`src/rtl/delay_calib_if.sv`:
```
// Bus bundle between the calibration controller and its user / delay line.
// master drives requests and line data; slave is the controller.
interface delay_calib_if;
  logic        start;
  logic        cfg_wr;
  logic [15:0] cfg_data;
  logic [63:0] din;
  logic [15:0] cfg_out;
  logic        busy;
  logic        done;
  logic [3:0]  fail;

  modport master (
    output start, cfg_wr, cfg_data, din,
    input  cfg_out, busy, done, fail
  );

  modport slave (
    input  start, cfg_wr, cfg_data, din,
    output cfg_out, busy, done, fail
  );
endinterface

```
`src/rtl/delay_calib.sv`:
```
// Tap sweep calibration for the four-lane SRL delay line: finds each lane's
// longest error-free tap window and programs the lane to its centre.
module delay_calib #(
  parameter logic [15:0] TRAIN  = 16'hA5C3,
  parameter int          SETTLE = 20,
  parameter int          DWELL  = 256
) (
  input logic          aclk,
  input logic          areset,
  delay_calib_if.slave bus
);

  typedef enum logic [1:0] {S_IDLE, S_SETTLE, S_MEASURE, S_FINISH} state_t;

  state_t      state_reg;
  logic [3:0]  tap_reg;
  logic [15:0] cnt_reg;
  logic [63:0] din_reg;
  logic [15:0] cfg_out_reg;
  logic        busy_reg;
  logic        done_reg;
  logic [3:0]  fail_reg;

  logic        sweep_init;
  logic        dwell_end;
  logic [3:0]  fail_next;
  logic [15:0] cfg_fin;

  assign sweep_init = (state_reg == S_IDLE) && bus.start;
  assign dwell_end  = (state_reg == S_MEASURE) && (cnt_reg == 16'(DWELL - 1));

  always_ff @(posedge aclk) begin
    if (areset) din_reg <= '0;
    else        din_reg <= bus.din;
  end

  for (genvar gi = 0; gi < 4; gi++) begin : g_lane
    logic       err_reg;
    logic [3:0] cur_start_reg;
    logic [4:0] cur_len_reg;
    logic [3:0] best_start_reg;
    logic [4:0] best_len_reg;
    logic       err_now;
    logic [3:0] fin_start;
    logic [4:0] fin_len;

    // err_now folds in the current cycle so the last dwell cycle still counts
    assign err_now   = err_reg | (din_reg[16*gi +: 16] != TRAIN);
    assign fin_start = (cur_len_reg > best_len_reg) ? cur_start_reg : best_start_reg;
    assign fin_len   = (cur_len_reg > best_len_reg) ? cur_len_reg   : best_len_reg;
    assign fail_next[gi]       = (fin_len == 5'd0);
    assign cfg_fin[4*gi +: 4]  = fail_next[gi] ? 4'h0
                                 : fin_start + 4'((fin_len - 5'd1) >> 1);

    always_ff @(posedge aclk) begin
      if (areset || sweep_init) begin
        err_reg        <= 1'b0;
        cur_start_reg  <= 4'h0;
        cur_len_reg    <= 5'd0;
        best_start_reg <= 4'h0;
        best_len_reg   <= 5'd0;
      end else begin
        if (state_reg == S_SETTLE)       err_reg <= 1'b0;
        else if (state_reg == S_MEASURE) err_reg <= err_now;

        if (dwell_end) begin
          if (!err_now) begin
            if (cur_len_reg == 5'd0) cur_start_reg <= tap_reg;
            cur_len_reg <= cur_len_reg + 5'd1;
          end else begin
            // strict compare: on a tie the earlier run is kept
            if (cur_len_reg > best_len_reg) begin
              best_start_reg <= cur_start_reg;
              best_len_reg   <= cur_len_reg;
            end
            cur_len_reg <= 5'd0;
          end
        end
      end
    end
  end

  always_ff @(posedge aclk) begin
    if (areset) begin
      state_reg   <= S_IDLE;
      tap_reg     <= 4'h0;
      cnt_reg     <= 16'h0;
      cfg_out_reg <= 16'h0000;
      busy_reg    <= 1'b0;
      done_reg    <= 1'b0;
      fail_reg    <= 4'h0;
    end else begin
      case (state_reg)
        S_IDLE: begin
          if (bus.start) begin
            tap_reg     <= 4'h0;
            cnt_reg     <= 16'h0;
            cfg_out_reg <= 16'h0000;
            busy_reg    <= 1'b1;
            done_reg    <= 1'b0;
            fail_reg    <= 4'h0;
            state_reg   <= S_SETTLE;
          end else if (bus.cfg_wr) begin
            cfg_out_reg <= bus.cfg_data;
          end
        end
        S_SETTLE: begin
          if (cnt_reg == 16'(SETTLE - 1)) begin
            cnt_reg   <= 16'h0;
            state_reg <= S_MEASURE;
          end else begin
            cnt_reg <= cnt_reg + 16'h1;
          end
        end
        S_MEASURE: begin
          if (dwell_end) begin
            cnt_reg <= 16'h0;
            if (tap_reg != 4'hF) begin
              tap_reg     <= tap_reg + 4'h1;
              cfg_out_reg <= {4{tap_reg + 4'h1}};
              state_reg   <= S_SETTLE;
            end else begin
              state_reg <= S_FINISH;
            end
          end else begin
            cnt_reg <= cnt_reg + 16'h1;
          end
        end
        S_FINISH: begin
          cfg_out_reg <= cfg_fin;
          fail_reg    <= fail_next;
          done_reg    <= 1'b1;
          busy_reg    <= 1'b0;
          state_reg   <= S_IDLE;
        end
        default: state_reg <= S_IDLE;
      endcase
    end
  end

  assign bus.cfg_out = cfg_out_reg;
  assign bus.busy    = busy_reg;
  assign bus.done    = done_reg;
  assign bus.fail    = fail_reg;

endmodule

```
`src/flat_wrapper.sv`:
```
// flat-port wrapper written by rule: the top's interface ports become plain ports
module delay_calib_flat 
#(
  parameter logic [15:0] TRAIN  = 16'hA5C3,
  parameter int          SETTLE = 20,
  parameter int          DWELL  = 256
)
  (aclk, areset, bus_start, bus_cfg_wr, bus_cfg_data, bus_din, bus_cfg_out, bus_busy, bus_done, bus_fail);
  delay_calib_if bus_i ();
  input logic aclk;
  input logic areset;
  input wire logic [$bits(bus_i.start)-1:0] bus_start;
  input wire logic [$bits(bus_i.cfg_wr)-1:0] bus_cfg_wr;
  input wire logic [$bits(bus_i.cfg_data)-1:0] bus_cfg_data;
  input wire logic [$bits(bus_i.din)-1:0] bus_din;
  output wire logic [$bits(bus_i.cfg_out)-1:0] bus_cfg_out;
  output wire logic [$bits(bus_i.busy)-1:0] bus_busy;
  output wire logic [$bits(bus_i.done)-1:0] bus_done;
  output wire logic [$bits(bus_i.fail)-1:0] bus_fail;
  assign bus_i.start = bus_start;
  assign bus_i.cfg_wr = bus_cfg_wr;
  assign bus_i.cfg_data = bus_cfg_data;
  assign bus_i.din = bus_din;
  assign bus_cfg_out = bus_i.cfg_out;
  assign bus_busy = bus_i.busy;
  assign bus_done = bus_i.done;
  assign bus_fail = bus_i.fail;
  delay_calib #(.TRAIN(TRAIN), .SETTLE(SETTLE), .DWELL(DWELL)) u_core (.aclk(aclk), .areset(areset), .bus(bus_i));
endmodule
```
`config.mk`:
```
export PLATFORM = ihp-sg13g2
export DESIGN_NAME = delay_calib_flat
export DESIGN_NICKNAME = d
export VERILOG_FILES = /design/src/rtl/delay_calib_if.sv /design/src/rtl/delay_calib.sv /design/src/flat_wrapper.sv
export SDC_FILE = /design/constraint.sdc
export NUM_CORES = 1
export LEC_CHECK = 0
export BUFFER_PORTS_ARGS = -buffer_cell sg13g2_buf_2
export CORE_MARGIN = 24
export CORE_UTILIZATION = 60
export CTS_BUF_LIST = sg13g2_buf_2 sg13g2_buf_4 sg13g2_buf_8
export CTS_CLUSTER_DIAMETER = 50
export DETAILED_ROUTE_END_ITERATION = 10
export PLACE_DENSITY = 0.82
export SYNTH_ARGS = -nofsm -noshare
export SYNTH_HDL_FRONTEND = slang
export SYNTH_SLANG_ARGS = --single-unit
```
`constraint.sdc`:
```
create_clock -name aclk -period 2.4 [get_ports aclk]
set_clock_uncertainty 0.05 [all_clocks]
set_input_delay 0.36 -clock aclk [delete_from_list [all_inputs] [get_ports aclk]]
set_output_delay 0.36 -clock aclk [all_outputs]
set_load 0.005 [all_outputs]
```
==> impl_metrics.csv, run 1 <==
group,metric,value,unit
setup_path,worstReg2RegStart,"u_core.g_lane[0].cur_len_reg[0]$_SDFFE_PP0P_",
hold_path,min_from,"bus_din[54]",
setup_path,critPathArrivalTime,2.11,ns
power,p_leak,706,nW
layout,largest_reg_flops,64,
clocking,clkTransAtPathRegs,0.03,ns
placement,routabilityCongestion,0.531,
clocking,holdBufCountCts,0,
layout,stdcell_area,0.0225,mm^2
routing,antenna_left,0,
floorplanning,die_y,228,um
logic_synthesis,avgSynthCellArea,15.1,um^2
floorplanning,nWellTaps,0,
logic_synthesis,seq_area_frac_synth,0.463,
grt,grt_overflow,0,
timing,drv_fanout,1,
layout,areaGrowthSynthToFinish,15.4,%
timing,rsz0062_at_grt,"no",
layout,fin_util,0.702,
power,irDropWorstVdd,8.52,mV
routing,vias_per_cell,5.94,
grt,antenna_found_initial,0,
timing,hold_viol_final,0,
logic_synthesis,ys_warn_count,1,
timing,relSlewSlack,0.793,
placement,post_dp_cell_area,0.0213,mm^2
clocking,clk_latency,0.31,ns
setup_path,critPathKind,"reg -> reg",
run_status,status,"finished with violations",
timing,fin_crit,2.00,ns
routing,highest_layer,"Metal5",
layout,nets,1658,
logic_synthesis,ys_seq_elements,184,
grt,grt_max_degree,17,
timing,finalSetupViolCount,0,
timing,tightest_slew,0.519,ns
setup_path,crit_start,"u_core.g_lane[0].cur_len_reg[0]$_SDFFE_PP0P_",
setup_path,worstPathRequired,2.51,ns
timing,fmax,0.501,GHz
setup_path,worstPathMaxFanout,8,
hold_path,hp-class,"in -> reg",
routing,wl_metal2,20500,um
routing,drt_pre_antenna_iters,5,
layout,fillCellCount,1546,
floorplanning,die_x,228,um
logic_synthesis,syn_inst,1286,
layout,antennaDiodeCount,0,
timing,tns,0,ns
grt,grt_pass1_vias,9327,
floorplanning,core,0.0320,mm^2
routing,wl_metal4,1870,um
logic_synthesis,netlist_area,0.0195,mm^2
logic_synthesis,synth_commonest_cells,"dfrbpq_1 (184), nand2_1 (135), a21oi_1 (127), nor2b_1 (106), nor2_1 (90)",
routing,dr_wl_metal3,15500,um
layout,drive_above_1_share,0.110,
layout,instances_no_fill,1580,
logic_synthesis,ys_types,38,
clocking,ctsResizeCount,0,
routing,drtIter0Drc,576,
grt,grt_pass1_wl,60100,um
logic_synthesis,synth_area_leaders,"dfrbpq_1 (46%), a21oi_1 (5.9%), nand2_1 (5.0%), nor2b_1 (4.9%), o21ai_1 (4.0%)",
run_status,failed_checks,"max-fanout violations",
timing,drv_slew,0,
floorplanning,start_util,0.609,
routing,wl,37900,um
logic_synthesis,synth-main-ff-cell,"dfrbpq_1",
clocking,cts_buffer_depth,3,
grt,grt_usage,0.0977,
clocking,postCtsSetupBuffers,0,
clocking,root_buffer,"buf_8",
routing,wl_per_cell,24.0,um
logic_synthesis,synth_top_area_frac,0.463,
power,p_per_area,322,mW/mm^2
placement,dp_cells,1523,
clocking,cts_buffers,49,
logic_synthesis,post-synth-top-count-cell,"dfrbpq_1",
clocking,clkSinkCount,184,
clocking,cts_tree,"built",
setup_path,startpoint_type,"flip-flop",
clocking,htree_levels,5,
routing,vias,9392,
timing,fin_crit_sh,0.832,
floorplanning,die-area,0.0520,mm^2
floorplanning,num_io_pins,106,
flow_run,cap_violations,0,
placement,port_buffers,105,
placement,post-dp-hpwl,29700,um
floorplanning,row_count,47,
logic_synthesis,yosysTopAreaCell,"dfrbpq_1",
setup_path,endpoint_kind,"flip-flop",
routing,drc,0,
cells by family (layout without fill, tap and decap cells):
family          after synthesis  after routing  share of synthesized area
simple gates                594            594                      0.273
buf+inv                     160            271                     0.0632
mux                          25             25                     0.0233
other cells                   1            184                   0.000373
xor+xnor                     53             53                     0.0395
compound gates              269            269                      0.138
flops                       184            184                      0.463
cell type report:
type / instances / area (um^2) / share of cell area
multi-input cells: 941 / 9220 / 0.410
flip-flops and latches: 184 / 9010 / 0.401
repair buffers: 173 / 1470 / 0.0654
tie cells: 184 / 1340 / 0.0595
clock buffers: 49 / 1160 / 0.0515
inverters: 41 / 223 / 0.00994
clock inverters: 8 / 43.5 / 0.00194
power by group:
| part | switching (mW) | internal [mW] |
|---|---|---|
| combinational | 0.296 | 0.195 |
| sequential | 0.0408 | 4.30 |
| clock | 0.887 | 1.50 |
| total | 1.22 | 6.00 |
layout by cell type, fill, tap and decap left out, drive strengths merged:
cell type and count:
or3 7, nor4 20, nand4 21, xnor2 37, xor2 16, a21o 14, nand3 40, nor2 94
dfrbpq 184, inv 49, nand3b 12, a22oi 10, mux2 25, or2 11, a221oi 29, and4 13
nor3 45, and2 31, nand2 136, nand2b 40, buf 222, nor2b 106, or4 6, o21ai 86
a21oi 130, tiehi 184, and3 12
metal layers:
| metal | global-route usage | up-vias |
|---|---|---|
| Metal5 | 0 | - |
| Metal4 | 0.00280 | 7 |
| Metal3 | 0.143 | 323 |
| Metal2 | 0.257 | 4155 |
| Metal1 | - | 4907 |
critical path, cell delays in order (launching register included):
cell	delay, ns
dfrbpq_1	0.27
nor2b_1	0.15
o21ai_1	0.08
a22oi_1	0.13
a21oi_1	0.17
nor2_1	0.31
buf_1	0.21
mux2_1	0.18
or4_1	0.17
a221oi_1	0.14
stage by stage:
step	hold slack, ns	setup slack (ns)	total power [mW]
global route	0.115	0.222	7.45
floorplan	0.222	0.742	4.65
finish	0.152	0.403	7.22
CTS	0.123	0.427	7.24
global placement	0.231	0.523	4.84
detailed placement	0.247	0.443	4.85
final timing paths:
path / end / slack [ns] / cells after the start
worst max-delay path: u_core.bus.cfg_out[3]$_SDFFE_PP0P_ / 0.40 / 9
worst min-delay path: u_core.din_reg[54]$_SDFF_PP0_ / 0.15 / 2
worst max register to register: u_core.bus.cfg_out[3]$_SDFFE_PP0P_ / 0.40 / 9
worst min register to register: u_core.bus.done$_SDFFE_PP0P_ / 0.25 / 2
No activity file was read; power rests on OpenSTA's default activity.
==> run 2, diff against run 1 <==
--- a/config.mk
+++ b/config.mk
@@ -7,11 +7,11 @@
 export LEC_CHECK = 0
 export BUFFER_PORTS_ARGS = -buffer_cell sg13g2_buf_2
 export CORE_MARGIN = 24
-export CORE_UTILIZATION = 60
+export CORE_UTILIZATION = 55
 export CTS_BUF_LIST = sg13g2_buf_2 sg13g2_buf_4 sg13g2_buf_8
 export CTS_CLUSTER_DIAMETER = 50
 export DETAILED_ROUTE_END_ITERATION = 10
-export PLACE_DENSITY = 0.82
+export PLACE_DENSITY = 0.8
 export SYNTH_ARGS = -nofsm -noshare
 export SYNTH_HDL_FRONTEND = slang
 export SYNTH_SLANG_ARGS = --single-unit
==> constraint.sdc (replaced) <==
create_clock -name aclk -period 1.8 [get_ports aclk]
set_clock_uncertainty 0.05 [all_clocks]
set_input_delay 0.27 -clock aclk [delete_from_list [all_inputs] [get_ports aclk]]
set_output_delay 0.27 -clock aclk [all_outputs]
set_load 0.005 [all_outputs]
==> run 2 against run 1 <==
Fmax is 10% higher. Largest cell class unchanged. The run ends with max-fanout violations, negative setup slack unresolved. Non-clock buffer count is 76 higher. Sequential share of layout area is 1.3 points lower. Critical endpoint is now u_core.bus.cfg_out[7]$_SDFFE_PP0P_. Sequential power is 33% higher. Flip-flop and latch count stayed put. Clock power is 34% higher. Cell area is 3.4% higher.
==> impl_metrics.csv, run 2 (synthesized netlist as in run 1, its figures left out) <==
group,metric,value,unit
run_status,status,"finished with violations",
run_status,failed_checks,"max-fanout violations, negative setup slack",
timing,fin_crit,1.81,ns
clocking,cts_tree,"built",
clocking,clkTransAtPathRegs,0.03,ns
grt,grt_pass1_wl,60700,um
floorplanning,die_y,236,um
timing,drv_fanout,1,
power,p_per_area,416,mW/mm^2
setup_path,endpoint_kind,"flip-flop",
routing,antenna_left,0,
grt,antenna_found_initial,0,
floorplanning,die-area,0.0558,mm^2
floorplanning,nWellTaps,0,
routing,vias_per_cell,5.84,
floorplanning,start_util,0.560,
layout,stdcell_area,0.0232,mm^2
power,irDropWorstVdd,9.68,mV
setup_path,worstPathRequired,1.94,ns
hold_path,hp-class,"in -> reg",
placement,post_dp_cell_area,0.0217,mm^2
placement,post-dp-hpwl,30300,um
clocking,cts_buffers,49,
layout,layout_common_cells,"tiehi (184), dfrbpq_1 (178), nand2_1 (134)",
layout,antennaDiodeCount,0,
timing,tightest_slew,0.385,ns
setup_path,critPathKind,"reg -> reg",
timing,relSlewSlack,0.847,
routing,wl,39000,um
timing,fin_crit_sh,1.00,
power,p_leak,833,nW
timing,finalSetupViolCount,1,
routing,drt_pre_antenna_iters,7,
placement,preCtsSetupSlack,0.00952,ns
layout,drive_above_1_share,0.128,
floorplanning,row_count,49,
timing,final.setup.worst_slack,-0.00717,ns
grt,grt_usage,0.0917,
setup_path,worstPathMaxFanout,4,
clocking,clk_latency,0.31,ns
placement,routabilityCongestion,0.523,
timing,drv_slew,0,
routing,drtIter0Drc,613,
setup_path,critPathArrivalTime,1.95,ns
clocking,cts_buffer_depth,3,
routing,vias,9676,
flow_run,cap_violations,0,
routing,wl_per_cell,23.6,um
layout,layout_commonest_cell,"tiehi",
layout,fin_util,0.668,
clocking,root_buffer,"buf_8",
layout,areaGrowthSynthToFinish,19.2,%
routing,drc,0,
floorplanning,core,0.0348,mm^2
power,p_total,9.66,mW
grt,grt_overflow,0,
clocking,holdBufCountCts,0,
layout,nets,1734,
grt,grt_max_degree,17,
setup_path,startpoint_type,"flip-flop",
clocking,clkSinkCount,184,
grt,grt_pass1_vias,9452,
layout,largest_reg_flops,64,
timing,fmax,0.553,GHz
floorplanning,num_io_pins,106,
timing,rsz0062_at_grt,"yes",
timing,hold_viol_final,0,
clocking,htree_levels,5,
placement,port_buffers,105,
floorplanning,die_x,236,um
[run 2: power by group]
group          switching, mW  internal (mW)  total (mW)
clock network           1.19           2.01        3.20
logic                  0.392          0.284       0.676
registers             0.0585           5.73        5.79
total                   1.64           8.02        9.66
[run 2: worst paths after layout]
| kind | cells after the start | slack (ns) | to | start |
|---|---|---|---|---|
| setup / recovery | 10 | -0.007 | u_core.bus.cfg_out[7]$_SDFFE_PP0P_ | u_core.g_lane[1].cur_len_reg[1]$_SDFFE_PP0P_ |
| hold reg to reg | 2 | 0.25 | u_core.g_lane[1].best_start_reg[3]$_SDFFE_PP0P_ | u_core.g_lane[1].best_start_reg[3]$_SDFFE_PP0P_ |
| setup reg to reg | 10 | -0.007 | u_core.bus.cfg_out[7]$_SDFFE_PP0P_ | u_core.g_lane[1].cur_len_reg[1]$_SDFFE_PP0P_ |
| hold / removal | 2 | 0.06 | u_core.din_reg[23]$_SDFF_PP0_ | bus_din[23] |
[run 2: worst max-delay path, cell delays in order, from the launching register on]
cell and delay (ns):
dfrbpq_2 0.19, nand2b_2 0.12, nand3_1 0.06, nand4_1 0.22
a221oi_1 0.24, a22oi_1 0.15, buf_1 0.10, a221oi_1 0.22
nor3_2 0.09, mux2_1 0.13, or2_1 0.10
[run 2: metrics by stage]
stage | hold WS (ns) | std cells | TNS, ns
after CTS | 0.0374 | 1635 | 0
after floorplan | 0.222 | 1469 | 0
after detailed placement | 0.239 | 1578 | 0
after global routing | 0.0235 | 1656 | -0.403
final | 0.0637 | 1656 | -0.00717
after global placement | 0.232 | 1578 | 0
[run 2: area by class of cell]
type                    instances  area, um^2
fillers                      1774       11600
repair buffers                249        2090
flip-flops and latches        184        9020
multi-input cells             941        9340
clock inverters                 8        43.5
tie cells                     184        1340
inverters                      41         223
clock buffers                  49        1160
[run 2: timing repair]
item	4_1_cts	5_1_grt
gates resized for setup	0	31
setup buffers	0	22
pin swaps	1	21
setup endpoints to repair	1	55
hold endpoints to repair	0	0
[run 2: layer usage]
metal,GRT usage,routed length (um),vias up
Metal1,-,-,5069
Metal2,0.234,20500,4268
Metal3,0.140,16300,337
Metal4,0.00315,2120,2
Metal5,0,22,-
